### src/rtl/stack_pkg.sv
// Shared definitions for the two-requester stack arbiter: FSM states,
// requester opcodes and small opcode decode helpers.
package stack_pkg;

   // Arbiter FSM states
   typedef enum logic [2:0] {
      ST_IDLE   = 3'd0,
      ST_GRANT  = 3'd1,
      ST_EXEC   = 3'd2,
      ST_SETTLE = 3'd3,
      ST_RESP   = 3'd4
   } state_e;

   // Requester opcodes
   localparam logic [1:0] OP_NOP  = 2'b00;
   localparam logic [1:0] OP_PUSH = 2'b01;
   localparam logic [1:0] OP_POP  = 2'b10;
   localparam logic [1:0] OP_PEEK = 2'b11;

   // An operation fails when it pushes into a full stack or reads an empty one
   function automatic logic op_error(input logic [1:0] op,
                                     input logic       full,
                                     input logic       empty);
      logic v;
      case (op)
         OP_PUSH: v = full;
         OP_POP:  v = empty;
         OP_PEEK: v = empty;
         default: v = 1'b0;
      endcase
      return v;
   endfunction

   // POP and PEEK both return the top-of-stack value to the requester
   function automatic logic op_reads(input logic [1:0] op);
      logic v;
      case (op)
         OP_POP:  v = 1'b1;
         OP_PEEK: v = 1'b1;
         default: v = 1'b0;
      endcase
      return v;
   endfunction

endpackage

### src/rtl/rr_arb2.sv
// Two-way round-robin selector. A lone requester always wins; when both
// request, the pointer names the preferred one.
module rr_arb2 (
   input  logic [1:0] i_req,
   input  logic       i_ptr,
   output logic       o_gnt_id,
   output logic       o_valid
);

   // Pick the winner from the request vector and the priority pointer
   always_comb begin
      o_gnt_id = 1'b0;
      o_valid  = 1'b0;
      case (i_req)
         2'b01: begin
            o_gnt_id = 1'b0;
            o_valid  = 1'b1;
         end
         2'b10: begin
            o_gnt_id = 1'b1;
            o_valid  = 1'b1;
         end
         2'b11: begin
            o_gnt_id = i_ptr;
            o_valid  = 1'b1;
         end
         default: begin
            o_gnt_id = 1'b0;
            o_valid  = 1'b0;
         end
      endcase
   end

endmodule

### src/rtl/stack_arbiter.sv
// Arbitrates two requesters onto a single external stack. Each transaction
// walks IDLE -> GRANT -> EXEC -> SETTLE -> RESP; all outputs are registered,
// computed one edge ahead from the state being entered.
module stack_arbiter #(
   parameter int DW = 32
) (
   input  logic          clk,
   input  logic          rst,
   input  logic [1:0]    req,
   input  logic [1:0]    op0,
   input  logic [1:0]    op1,
   input  logic [DW-1:0] wdata0,
   input  logic [DW-1:0] wdata1,
   output logic [1:0]    ack,
   output logic [1:0]    err,
   output logic [DW-1:0] rdata,
   output logic          busy,
   output logic          push,
   output logic          pop,
   output logic [DW-1:0] data_in,
   input  logic [DW-1:0] stack_top,
   input  logic          full,
   input  logic          empty
);

   import stack_pkg::*;

   state_e        r_state;
   state_e        w_state_nxt;
   logic          r_ptr;
   logic          r_win;
   logic [1:0]    r_op;
   logic          r_err;
   logic [DW-1:0] r_top;
   logic [1:0]    r_ack;
   logic [1:0]    r_err_o;
   logic [DW-1:0] r_rdata;
   logic          r_busy;
   logic          r_push;
   logic          r_pop;
   logic [DW-1:0] r_data_in;

   logic          w_arb_id;
   logic          w_arb_valid;
   logic [1:0]    w_op_sel;
   logic [DW-1:0] w_wdata_sel;
   logic          w_err_sel;

   rr_arb2 u_rr_arb2 (
      .i_req    (req),
      .i_ptr    (r_ptr),
      .o_gnt_id (w_arb_id),
      .o_valid  (w_arb_valid)
   );

   // Winner's opcode and data, and whether the operation would fail right now
   always_comb begin
      if (r_win) begin
         w_op_sel    = op1;
         w_wdata_sel = wdata1;
      end else begin
         w_op_sel    = op0;
         w_wdata_sel = wdata0;
      end
      w_err_sel = op_error(w_op_sel, full, empty);
   end

   // Next-state logic; every non-IDLE state advances unconditionally
   always_comb begin
      w_state_nxt = r_state;
      case (r_state)
         ST_IDLE: begin
            if (w_arb_valid) begin
               w_state_nxt = ST_GRANT;
            end else begin
               w_state_nxt = ST_IDLE;
            end
         end
         ST_GRANT:  w_state_nxt = ST_EXEC;
         ST_EXEC:   w_state_nxt = ST_SETTLE;
         ST_SETTLE: w_state_nxt = ST_RESP;
         ST_RESP:   w_state_nxt = ST_IDLE;
         default:   w_state_nxt = ST_IDLE;
      endcase
   end

   // State, latched transaction and registered outputs; strobes and acks
   // default low so each is a single-cycle pulse
   always_ff @(posedge clk or posedge rst) begin
      if (rst) begin
         r_state   <= ST_IDLE;
         r_ptr     <= 1'b0;
         r_win     <= 1'b0;
         r_op      <= OP_NOP;
         r_err     <= 1'b0;
         r_top     <= {DW{1'b0}};
         r_ack     <= 2'b00;
         r_err_o   <= 2'b00;
         r_rdata   <= {DW{1'b0}};
         r_busy    <= 1'b0;
         r_push    <= 1'b0;
         r_pop     <= 1'b0;
         r_data_in <= {DW{1'b0}};
      end else begin
         r_state   <= w_state_nxt;
         r_busy    <= (w_state_nxt != ST_IDLE);
         r_push    <= 1'b0;
         r_pop     <= 1'b0;
         r_data_in <= {DW{1'b0}};
         r_ack     <= 2'b00;
         r_err_o   <= 2'b00;
         case (r_state)
            ST_IDLE: begin
               if (w_arb_valid) begin
                  r_win <= w_arb_id;
                  // The loser gets priority next time
                  r_ptr <= ~w_arb_id;
               end
            end
            ST_GRANT: begin
               r_op  <= w_op_sel;
               r_err <= w_err_sel;
               r_top <= stack_top;
               // Strobe is set here so it is high exactly during EXEC
               if ((w_op_sel == OP_PUSH) && !w_err_sel) begin
                  r_push    <= 1'b1;
                  r_data_in <= w_wdata_sel;
               end else if ((w_op_sel == OP_POP) && !w_err_sel) begin
                  r_pop <= 1'b1;
               end
            end
            ST_SETTLE: begin
               r_ack[r_win]   <= 1'b1;
               r_err_o[r_win] <= r_err;
               r_rdata        <= op_reads(r_op) ? r_top : {DW{1'b0}};
            end
            default: begin
               r_ptr <= r_ptr;
            end
         endcase
      end
   end

   assign ack     = r_ack;
   assign err     = r_err_o;
   assign rdata   = r_rdata;
   assign busy    = r_busy;
   assign push    = r_push;
   assign pop     = r_pop;
   assign data_in = r_data_in;

endmodule

### config.mk
export PLATFORM = asap7
export DESIGN_NAME = stack_arbiter
export DESIGN_NICKNAME = d
export VERILOG_FILES = /design/src/rtl/stack_pkg.sv /design/src/rtl/rr_arb2.sv /design/src/rtl/stack_arbiter.sv
export SDC_FILE = /design/constraint.sdc
export NUM_CORES = 1
export LEC_CHECK = 0
export ABC_AREA = 1
export BUFFER_PORTS_ARGS = -buffer_cell BUFx2_ASAP7_75t_R
export CAP_MARGIN = 20
export CORE_MARGIN = 1
export CORE_UTILIZATION = 25
export CORNER = TC
export CTS_CLUSTER_DIAMETER = 50
export CTS_CLUSTER_SIZE = 24
export DETAILED_ROUTE_END_ITERATION = 8
export SLEW_MARGIN = 10
export SYNTH_ARGS = -nofsm -noshare
export SYNTH_HDL_FRONTEND = slang
export SYNTH_SLANG_ARGS = --single-unit
### constraint.sdc
# times in ps, capacitances in fF
create_clock -name clk -period 412 [get_ports clk]
set_input_delay 41.2 -clock clk [delete_from_list [all_inputs] [get_ports clk]]
set_output_delay 41.2 -clock clk [all_outputs]
set_load 2 [all_outputs]
; ---- Yosys cells after proc, flatten, opt, wreduce, memory -nomap -nowiden
; Index checks and enable logic that the tools add are counted.
; Widths: inputs -> output; s select.
[classes]
muxes = 21
n_reduce_logical = 10
n_bitwise = 2
order_cmp = 2
eq_ne = 11
[ops]
columns = cell, n
row1 = $mux 32, 4
row2 = $eq 2x2->1 const B, 6
row3 = $pmux 3 s4, 1
row4 = $mux 1, 10
row5 = $eq 3x2->1 const B, 2
row6 = $mux 2, 3
row7 = $eq 2x1->1 const B, 2
row8 = $pmux 1 s2, 2
row9 = $reduce_or 2->1, 2
row10 = $eq 3x1->1 const B, 1
row11 = $logic_and 1x1->1, 3
row12 = $logic_not 3->1, 1
row13 = $reduce_bool 3->1, 1
row14 = $reduce_or 3->1, 1
row15 = $and 2x2->2, 1
row16 = $lt 1x2->1 const B, 1
row17 = $reduce_and 2->1, 1
row18 = $demux 1 s1, 1
row19 = $ge 1x1->1 const B, 1
row20 = $logic_not 1->1, 1
row21 = $not 1->1, 1
[word_totals]
wordCells = 59
regBits = 111
output_inout_bits = 71
input_bits = 106

; ---- Logic depth before layout (Yosys ltp)
; Gate-level depths: netlist (run 1).
[logic_depth]
ltp_word = 9
mapped_depth = 8
ltp_nobuf = 6

; ---- Modules after synthesis
; A second synthesis (run 1) with hierarchy kept.
[hier_totals]
hier_cells = 492
hier_area_um2 = 81.094
[by_module_without_submodules]
columns = module, instances, seq_area_each_um2, area_each_um2, cells_per_inst
row1 = stack_arbiter, 1, 41.699, 80.788, 488
row2 = rr_arb2, 1, 0.000, 0.306, 4

; ---- Worst setup path before layout (run 1)
; OpenSTA, ideal clock, no wires.
[synth_timing]
path_kind = register to register
from = register r_state[0]
to = register r_data_in[10] (netlist: data_in[10])
path_stages_with_launch = 7
t_required_ps = 388.2
slack_ps = 164.3
synth_period_minus_slack_ps = 247.7
setup_ps = 23.8
arrival_ps = 223.9
path_buffers = 2
path_cell_list = DFFASRHQNx1 > INVx1 > AND3x1 > BUFx3 > NAND3x2 > BUFx6f > NOR3x2
[synth_via]
elab_chain_cells = 2
[synth_rtl]
columns = item, line_no
row1 = start: declaration, stack_arbiter.sv:28  ; state_e r_state;
row2 = start signal: assignment, stack_arbiter.sv:105  ; r_state <= w_state_nxt;
row3 = $eq 3x1->1, stack_arbiter.sv:112  ; case (r_state)
row4 = $mux 32, stack_arbiter.sv:112
row5 = end signal: assignment, stack_arbiter.sv:103  ; r_data_in <= {DW{1'b0}};
row6 = end signal: assignment, stack_arbiter.sv:109  ; r_data_in <= {DW{1'b0}};
row7 = end signal: assignment, stack_arbiter.sv:127  ; r_data_in <= w_wdata_sel;
row8 = end: declaration, stack_arbiter.sv:41  ; logic [DW-1:0] r_data_in;
; Every way passes these cells.
; A chain may end at the register's enable or synchronous reset.

; ---- Worst setup path after layout (run 1)
[layout_timing]
from = register r_win
to = register r_data_in[31] (netlist: data_in[31])
[layout_via]
elab_chain_cells = 8
word_cells_on_any_way = 11
cone_classes = eq/ne (3) / mux (5) / reduce/logical (3)
[layout_rtl]
columns = item, line_no
row1 = start: declaration, stack_arbiter.sv:31  ; logic r_win;
row2 = start signal: assignment, stack_arbiter.sv:115  ; r_win <= w_arb_id;
row3 = $mux 2, stack_arbiter.sv:58  ; if (r_win) begin
row4 = $eq 2x2->1, stack_pkg.sv:25  ; case (op)
row5 = $reduce_or 2->1 (no line), n/a
row6 = $pmux 1 s2, stack_pkg.sv:25
row7 = $logic_not 1->1, stack_arbiter.sv:125  ; if ((w_op_sel == OP_PUSH) && !w_err_sel) begin
row8 = $logic_and 1x1->1, stack_arbiter.sv:125
row9 = $mux 32 *, stack_arbiter.sv:125
row10 = $mux 32 *, stack_arbiter.sv:112
; Mark *: on every way between the ends. The rest lies on a longest branch, timed or not.

==> metrics.txt, run 1 <==
Area growth syn-to-layout 33.66%; clock buffer depth 2; r2r startpoint r_win$_DFFE_PP0P_; CP max FO 16; Critical Path RT 472 ps; register area share after synthesis 51.60%; worst path cell trace INVx3 > NAND2x1 > NAND2x2 > NAND3x2 > BUFx6f > NOR3x1; worst reg2reg setup slack 75 ps; Pins Over Slew Limit 0; hold_sp wdata1[25]; worst min path class input port to flip-flop; Net Sw Power 612.7 uW; status completed; Switching Share 45.22%; most frequent cell after synthesis DFFASRHQNx1; initial core utilization 25.30%; hold path depth 3; Syn Area/Cell 0.1646 um2; GRT overflow 0; TritonCTS buffer count 9; via count 5462; sequential share of power 37.2%; vias in the first global route 5540; post-synthesis register bit count 110; Syn Std Cell Area 80.82 um2; min cycle time layout 336.5 ps; M3 WL 867 um; Tcrit/Tclk final 81.68%; Core ar. 319.5 um2; crit path capture type flip-flop; Crit path arrival time 397 ps; top cell type's share of synthesized area 51.60%; drt first pass iters 2; global-route wire length before repair 2.805 mm; Worst-Margin Slew 162.9 ps; final setup margin 75.47 ps; Slowest-stage cell, CP DFFASRHQNx1; H-tree Lvls 3; CP Launch Type flip-flop; Worst Reg-to-Reg Cells 6; largest net degree at the start of global routing 70; pwr dens 12540 nW/um2; routability congestion estimate 0.5280; Clock power frac 12.1%; Synth top cells by count DFFASRHQNx1 (110), INVx1 (82), NOR2x1 (39); yosys warns 1; Setup TNS 0 ps; relative slew slack 49.10%; post-cts sizing count 0; overall routing resource usage 5.479%; DIE HEIGHT 19.98 um; # clock sinks 110; CTS tree built; Iter 0 DRT Violations 66; post-route ant nets 0; RSZ-0062 raised after global routing no; Setup Skew 5.494 ps; pre-CTS setup slack 87.25 ps; Mapped Cells 491; CTS root buf BUFx4; Clock Latency Late Sink 68 ps; WL M2 622 um; input/output buffers 176; clk slew on worst S/H paths 32 ps; total chip power 1355 uW; Vias/cell 5.551; Logic pwr share 50.7%; die area 399.2 um2; post-synth top area cell DFFASRHQNx1; M4 wire length 135 um; Unique masters post-synth 24; largest cells by area after synthesis DFFASRHQNx1 (52%), NOR3x2 (10%), AOI21x1 (4.9%); Routed WL 1.748 mm; leakage power 0.07053 uW; DRC Markers 0; Final Hold Vio Count 0; fillers 1505; I/O pins 177; max_cap viols 0; post-route cell area 108.0 um2; Main synth FF type DFFASRHQNx1; final hold slack 5.202 ps; FFs w/ async S/R, synth 100.0%; Worst Hold Endpoint data_in[25]$_DFF_PP0_; CP max stage delay 111 ps; Post-DP Area 100.5 um2; Peak Freq 2971 MHz; # rows 66; Chip Width 19.98 um; routed len/inst 1.776 um; Nets 953; Critical R2R Capture data_in[31]$_DFF_PP0_; share of layout cells above drive strength 1 42.49%; diode count 0; crit path kind flip-flop to flip-flop; Pint 742.2 uW; Final setup viols 0; DP HPWL 1.268 mm; Peak supply drop 3.397 mV
==> cell type report <==
class	instances	area, um2	area share (%)
sequential	110	41.70	38.60
timing repair buffer	267	20.12	18.63
clock inverter	5	0.7290	0.6749
tie	110	4.811	4.454
clock buffer	11	1.064	0.9853
tap	132	3.849	3.563
inverter	84	3.747	3.469
multi-input combinational	265	32.00	29.63
==> placed cells by master, fill, tap and decap left out <==
cell / instances
INVx5: 2
NAND2x2: 6
NOR3x2: 29
BUFx10: 1
INVx4: 1
NOR2x1: 39
AOI21x1: 34
BUFx4: 9
INVx2: 1
AND3x1: 2
INVx1: 81
NOR2x2: 1
BUFx2: 256
AND2x2: 38
NAND3x1: 1
NAND2x1: 5
BUFx6f: 6
CKINVDCx5p33: 1
AO21x1: 38
TIEHIx1: 110
DFFASRHQNx1: 110
INVx6: 1
INVx3: 2
NAND3x2: 1
OA21x2: 1
OR3x1: 33
NOR3x1: 3
BUFx3: 6
OAI21x1: 34
==> cells by family after synthesis <==
group	after synthesis	synth area share, %
buffers and inverters	115	8.750
AOI/OAI and AO/OA	107	14.05
DFF	110	51.60
and+or+nand+nor	158	25.55
other	1	0.05412
==> sequential cells by signal (all words and copies together) (netlist names) <==
name and cells:
err 2, r_ptr 1, data_in 32, r_state 3, r_top 32, r_op 1
ack 2, push 1, pop 1, r_err 1, busy 1, rdata 32
r_win 1
==> layer usage <==
layer | vias to the layer above | global-route usage (%) | part of all wire [%]
M7 | - | 0 | 0
M6 | 0 | 0 | 0
M5 | 0 | 2.608 | 7.0
M4 | 132 | 2.027 | 7.7
M3 | 289 | 11.13 | 50
M2 | 2929 | 11.05 | 36
M1 | 2112 | - | -
==> how the worst max path moves through the flow <==
stage                           start               endpoint  slack, ps  cells after the start
floorplan                         rst       ack[0]$_DFF_PP0_         77                      1
CTS                 r_win$_DFFE_PP0P_  data_in[29]$_DFF_PP0_         77                      6
finish              r_win$_DFFE_PP0P_  data_in[31]$_DFF_PP0_         75                      6
detailed placement  r_win$_DFFE_PP0P_  data_in[29]$_DFF_PP0_         87                      6
global route        r_win$_DFFE_PP0P_  data_in[31]$_DFF_PP0_         65                      6
global placement    r_win$_DFFE_PP0P_  data_in[26]$_DFF_PP0_         92                      6
==> what timing repair did <==
action / CTS / global route
hold buffers: 65 / 13
endpoints found under the hold margin: 65 / 13
setup buffers: 0 / 0
==> stage by stage <==
step,instances,utilization (%)
after floorplan,600,-
after global placement,890,31.47
after detailed placement,890,31.47
after CTS,971,33.52
after global routing,984,33.81
final,984,33.81
==> power by group through the flow <==
stage / registers, uW / logic [uW] / clock network (uW)
finish: 504 / 687 / 164
global route: 512 / 729 / 177
CTS: 504 / 694 / 170
detailed placement: 514 / 683 / 0
global placement: 513 / 679 / 0
floorplan: 501 / 585 / 0
==> critical path: cells and delay by family, from the launching register on <==
kind,cells,cell delay [ps]
AND/OR/NAND/NOR,4,125
flip-flops,1,111
buffers and inverters,2,81
Note: power is estimated with default switching activity, not from simulation.
==> run 2, diff against run 1 <==
--- a/config.mk
+++ b/config.mk
@@ -5,7 +5,7 @@
 export SDC_FILE = /design/constraint.sdc
 export NUM_CORES = 1
 export LEC_CHECK = 0
-export ABC_AREA = 1
+export ABC_AREA = 0
 export BUFFER_PORTS_ARGS = -buffer_cell BUFx2_ASAP7_75t_R
 export CAP_MARGIN = 20
 export CORE_MARGIN = 1
==> constraint.sdc (replaced) <==
# times in ps, capacitances in fF
create_clock -name clk -period 310 [get_ports clk]
set_input_delay 31 -clock clk [delete_from_list [all_inputs] [get_ports clk]]
set_output_delay 31 -clock clk [all_outputs]
set_load 2 [all_outputs]
==> metrics.txt, run 2 <==
Worst Hold Endpoint r_op[1]$_DFFE_PP0P_; RSZ-0062 raised after global routing no; leading cell type in the layout, fill and taps excluded BUFx2; GRT Max-Usage Layer M2; grt M2 use 11.84%; Iter 0 DRT Violations 139; Nets 972; Synth top cells by count DFFASRHQNx1 (110), INVx1 (82), AND2x2 (60); Setup TNS 0 ps; Worst Reg-to-Reg Cells 6; relative slew slack 55.73%; Crit path arrival time 340 ps; register area share after synthesis 57.22%; largest family of logic cells by synthesized area simple AND/OR/NAND/NOR gates; register area 41.70 um2; Main synth FF type DFFASRHQNx1; global-route wire length before repair 2.661 mm; hold_buf cts 104; post-cts sizing count 0; routed len/inst 1.742 um; Peak supply drop 3.341 mV; post-route ant nets 0; Peak Freq 3528 MHz; CTS tree built; Pins Over Slew Limit 0; DIE HEIGHT 19.07 um; max_cap viols 0; largest net degree at the start of global routing 53; Critical R2R Capture pop$_DFF_PP0_; area of the multi-input gates 24.58 um2; post-synth top area cell DFFASRHQNx1; routability congestion estimate 0.5364; clk slew on worst S/H paths 32 ps; Worst-Margin Slew 141.7 ps; adder-cell share of the synthesized area 0%; FFs w/ async S/R, synth 100.0%; DRC Markers 0; drt first pass iters 3; Tcrit/Tclk final 91.44%; # clock sinks 110; yosys warns 1; I/O pins 177; overall routing resource usage 5.870%; postcts setup bufs 0; CP Launch Type flip-flop; Syn Std Cell Area 72.87 um2; M4 Usage GRT 1.585%; Unique masters post-synth 25; Chip Width 19.07 um; post-synthesis register bit count 110; GRT overflow 0; Area growth syn-to-layout 40.22%; commonest non-fill, non-tap cells in the layout BUFx2 (282), DFFASRHQNx1 (110), TIEHIx1 (110); Setup Skew 7.361 ps; Clock Latency Late Sink 71 ps; clock buffer depth 2; TritonCTS buffer count 9; crit path kind flip-flop to flip-flop; crit path capture type flip-flop; pwr dens 16520 nW/um2; simple-gate share of the synthesized area 18.75%; fillers 1433; worst min path class input port to flip-flop; placed insts 873; most frequent cell after synthesis DFFASRHQNx1; leakage power 0.07203 uW; min cycle time layout 283.5 ps; input/output buffers 176; status completed; Vias/cell 5.511; GRT M3 Usage 11.46%; largest cells by area after synthesis DFFASRHQNx1 (57%), AND2x2 (7.2%), OAI21x1 (5.3%); share of layout cells above drive strength 1 48.74%; H-tree Lvls 3; non-filler cells, final 994; # rows 62; Mapped Cells 476; Routed WL 1.732 mm; initial core utilization 25.59%; CP max FO 31; hold path depth 3; Final setup viols 0; Final Hold Vio Count 0; Critical Path RT 366 ps; vias in the first global route 5357; Syn Area/Cell 0.1531 um2; r2r startpoint r_win$_DFFE_PP0P_; DP HPWL 1.290 mm; worst reg2reg setup slack 27 ps; top cell type's share of synthesized area 57.22%; Core ar. 284.7 um2; xor/xnor share of the synthesized area 0.2201%; hold_sp op1[1]; diode count 0; via count 5478; compound-cell area share of the yosys netlist 14.77%; die area 363.7 um2; CTS root buf BUFx4
[run 2: routing by layer]
metal	vias up	routed length, um
M1	2144	-
M2	2892	616
M3	283	827
M4	159	109
M5	0	179
M6	0	0
M7	-	0
[run 2: per-stage QoR]
stage	util [%]	setup slack, ps	hold WS [ps]	instance area [um2]	total power (uW)
floorplan	-	81.80	41.57	77.65	1325
global placement	32.59	62.66	56.34	92.80	1454
detailed placement	32.59	60.73	56.74	92.80	1460
CTS	35.83	45.92	1.648	102.0	1702
global route	35.88	16.22	1.792	102.2	1761
finish	35.88	26.53	6.693	102.2	1688
[run 2: how the worst max path moves through the flow]
stage | startpoint | to | slack, ps
2_1_floorplan | r_state[2]$_DFF_PP0_ | rdata[28]$_DFFE_PP0P_ | 82
3_3_place_gp | r_win$_DFFE_PP0P_ | r_err$_DFFE_PP0P_ | 63
3_5_place_dp | r_win$_DFFE_PP0P_ | pop$_DFF_PP0_ | 61
4_1_cts | r_win$_DFFE_PP0P_ | pop$_DFF_PP0_ | 46
5_1_grt | r_win$_DFFE_PP0P_ | pop$_DFF_PP0_ | 16
6_report | r_win$_DFFE_PP0P_ | pop$_DFF_PP0_ | 27
[run 2: critical path: stages (launching register included)]
cell and delay, ps:
DFFASRHQNx1 77, INVx2 25, BUFx3 46, AO21x1 33, AND5x1 42, BUFx2 19, BUFx2 16
[run 2: logic make-up (layout without fill, tap and decap cells)]
family                    Yosys count  after routing
buffers and inverters             111            396
xor gates and xnor gates            1              1
DFF                               110            110
and+or+nand+nor                   148            148
AOI/OAI and AO/OA                 105            105
other                               1            110
[run 2: report_power, final]
part	leakage, uW	switching, uW	internal, uW	total [uW]
combinational	0.0519	397	398	795
sequential	0.0181	109	558	667
clock	0.00205	149	76.6	225
[run 2: cell type report]
class | instances | area share, %
clock buffer | 10 | 1.099
tap | 124 | 3.539
multi-input combinational | 254 | 24.06
inverter | 85 | 3.724
tie | 110 | 4.709
clock inverter | 5 | 0.5137
timing repair buffer | 296 | 21.55
sequential | 110 | 40.81
==> run 3, diff against run 2 <==
==> constraint.sdc (replaced) <==
# times in ps, capacitances in fF
create_clock -name clk -period 253 [get_ports clk]
set_input_delay 25.3 -clock clk [delete_from_list [all_inputs] [get_ports clk]]
set_output_delay 25.3 -clock clk [all_outputs]
set_load 2 [all_outputs]
==> metrics.txt, run 3 (synthesis gave the netlist of run 2 again) <==
initial core utilization 25.59%; crit path kind flip-flop to flip-flop; post-layout util 37.09%; die area 363.7 um2; routability congestion estimate 0.5407; Critical path origin r_win$_DFFE_PP0P_; Setup Skew 5.789 ps; M4 wire length 108 um; status completed; Iter 0 DRT Violations 120; vias in the first global route 5571; worst reg2reg setup slack 6 ps; Critical R2R Capture pop$_DFF_PP0_; Pint 1301 uW; sequential share of power 38.1%; non-filler cells, final 1034; Peak Freq 4050 MHz; Worst-Margin Slew 145.6 ps; Routed WL 1.781 mm; r2r startpoint r_win$_DFFE_PP0P_; relative slew slack 54.52%; CP bufs+invs 2; Pins Over Slew Limit 0; Switching Share 38.46%; TritonCTS buffer count 9; Post-DP Area 93.59 um2; CTS root buf BUFx4; max_cap viols 0; Worst path depth 5; crit path capture type flip-flop; Worst Reg-to-Reg Cells 5; Net Sw Power 813.2 uW; pwr dens 20020 nW/um2; H-tree Lvls 3; Setup TNS 0 ps; worst min path class input port to flip-flop; # rows 62; delay-heaviest family, CP flip-flops; # clock sinks 110; largest net degree at the start of global routing 39; Area growth syn-to-layout 44.94%; fillers 1442; CP max stage delay 80 ps; min cycle time layout 246.9 ps; RSZ-0062 raised after global routing no; Chip Width 19.07 um; input/output buffers 176; WL M2 631 um; Peak supply drop 4.294 mV; Nets 1012; Final Hold Vio Count 0; worst path cell trace BUFx6f > AND2x2 > AO21x1 > AND5x1 > BUFx2; CP Launch Type flip-flop; global-route wire length before repair 2.718 mm; routed len/inst 1.722 um; post-route cell area 105.6 um2; pre-CTS setup slack 12.96 ps; clk slew on worst S/H paths 32 ps; clock buffer depth 2; CTS tree built; Final setup viols 0; share of layout cells above drive strength 1 50.99%; DIE HEIGHT 19.07 um; I/O pins 177; Top Metal Used M5; CP max FO 37; Clock Latency Late Sink 68 ps; via count 5688; commonest non-fill, non-tap cells in the layout BUFx2 (314), DFFASRHQNx1 (110), TIEHIx1 (110); drt first pass iters 5; overall routing resource usage 5.881%; leakage power 0.07559 uW; Crit path arrival time 300 ps; leading cell type in the layout, fill and taps excluded BUFx2; area of the multi-input gates 24.68 um2; Slowest-stage cell, CP DFFASRHQNx1; Worst setup endpoint pop$_DFF_PP0_; post-cts sizing count 0; DRC Markers 0; post-route ant nets 0; Vias/cell 5.501; register area 41.70 um2; final setup margin 6.091 ps; Tcrit/Tclk final 97.59%; DP HPWL 1.309 mm; placed insts 878; Core ar. 284.7 um2; Critical Path RT 306 ps; hold_sp req[1]; Logic pwr share 49.7%; GRT overflow 0; Clock power frac 12.1%; M3 WL 877 um; diode count 0
==> run 3: cell types whose count changed in the layout (fill, tap and decap cells not counted), sizes merged <==
cell,change
AND3,+1
BUF,+38
CKINVDC,+1
==> run 3: power by group through the flow <==
stage | sequential, uW | clock (uW) | combinational, uW
2_1_floorplan | 811 | 0 | 812
3_3_place_gp | 824 | 0 | 985
3_5_place_dp | 825 | 0 | 992
4_1_cts | 809 | 264 | 1020
5_1_grt | 820 | 276 | 1110
6_report | 806 | 257 | 1050
==> run 3: worst min-delay path: cells and delay by family <==
| family | cells | cell delay, ps |
|---|---|---|
| simple gates | 2 | 49 |
| buf+inv | 1 | 17 |
==> run 3: final cells by class <==
class,count,area share (%)
flip-flops and latches,110,39.48
repair buffers,335,23.96
tie cells,110,4.555
inverters,85,3.603
clock inverters,6,0.7316
well taps,124,3.424
clock buffers,9,0.8697
multi-input cells,255,23.37
==> run 3: routing by layer <==
metal	GRT usage (%)	vias to the layer above
M7	0	-
M6	0	0
M1	-	2226
M4	1.747	145
M3	12.16	292
M5	3.236	0
M2	11.69	3025
==> run 3: what timing repair did <==
item / in CTS / in global routing
setup buffers: 0 / 2
endpoints found under the hold margin: 102 / 18
hold buffers: 108 / 30
endpoints found under the setup margin: 0 / 16
==> run 3: stage by stage <==
stage / hold slack, ps / power (uW)
3_3_place_gp: 52.62 / 1808
5_1_grt: 0.1231 / 2205
6_report: 3.653 / 2114
3_5_place_dp: 52.64 / 1817
2_1_floorplan: 35.87 / 1623
4_1_cts: 0.2338 / 2097
==> run 3: worst min-delay path by stage <==
stage,endpoint,cells after the start
2_1_floorplan,pop$_DFF_PP0_,2
3_3_place_gp,r_top[4]$_DFFE_PP0P_,2
3_5_place_dp,r_top[12]$_DFFE_PP0P_,2
4_1_cts,data_in[5]$_DFF_PP0_,4
5_1_grt,data_in[21]$_DFF_PP0_,4
6_report,r_state[0]$_DFF_PP0_,3
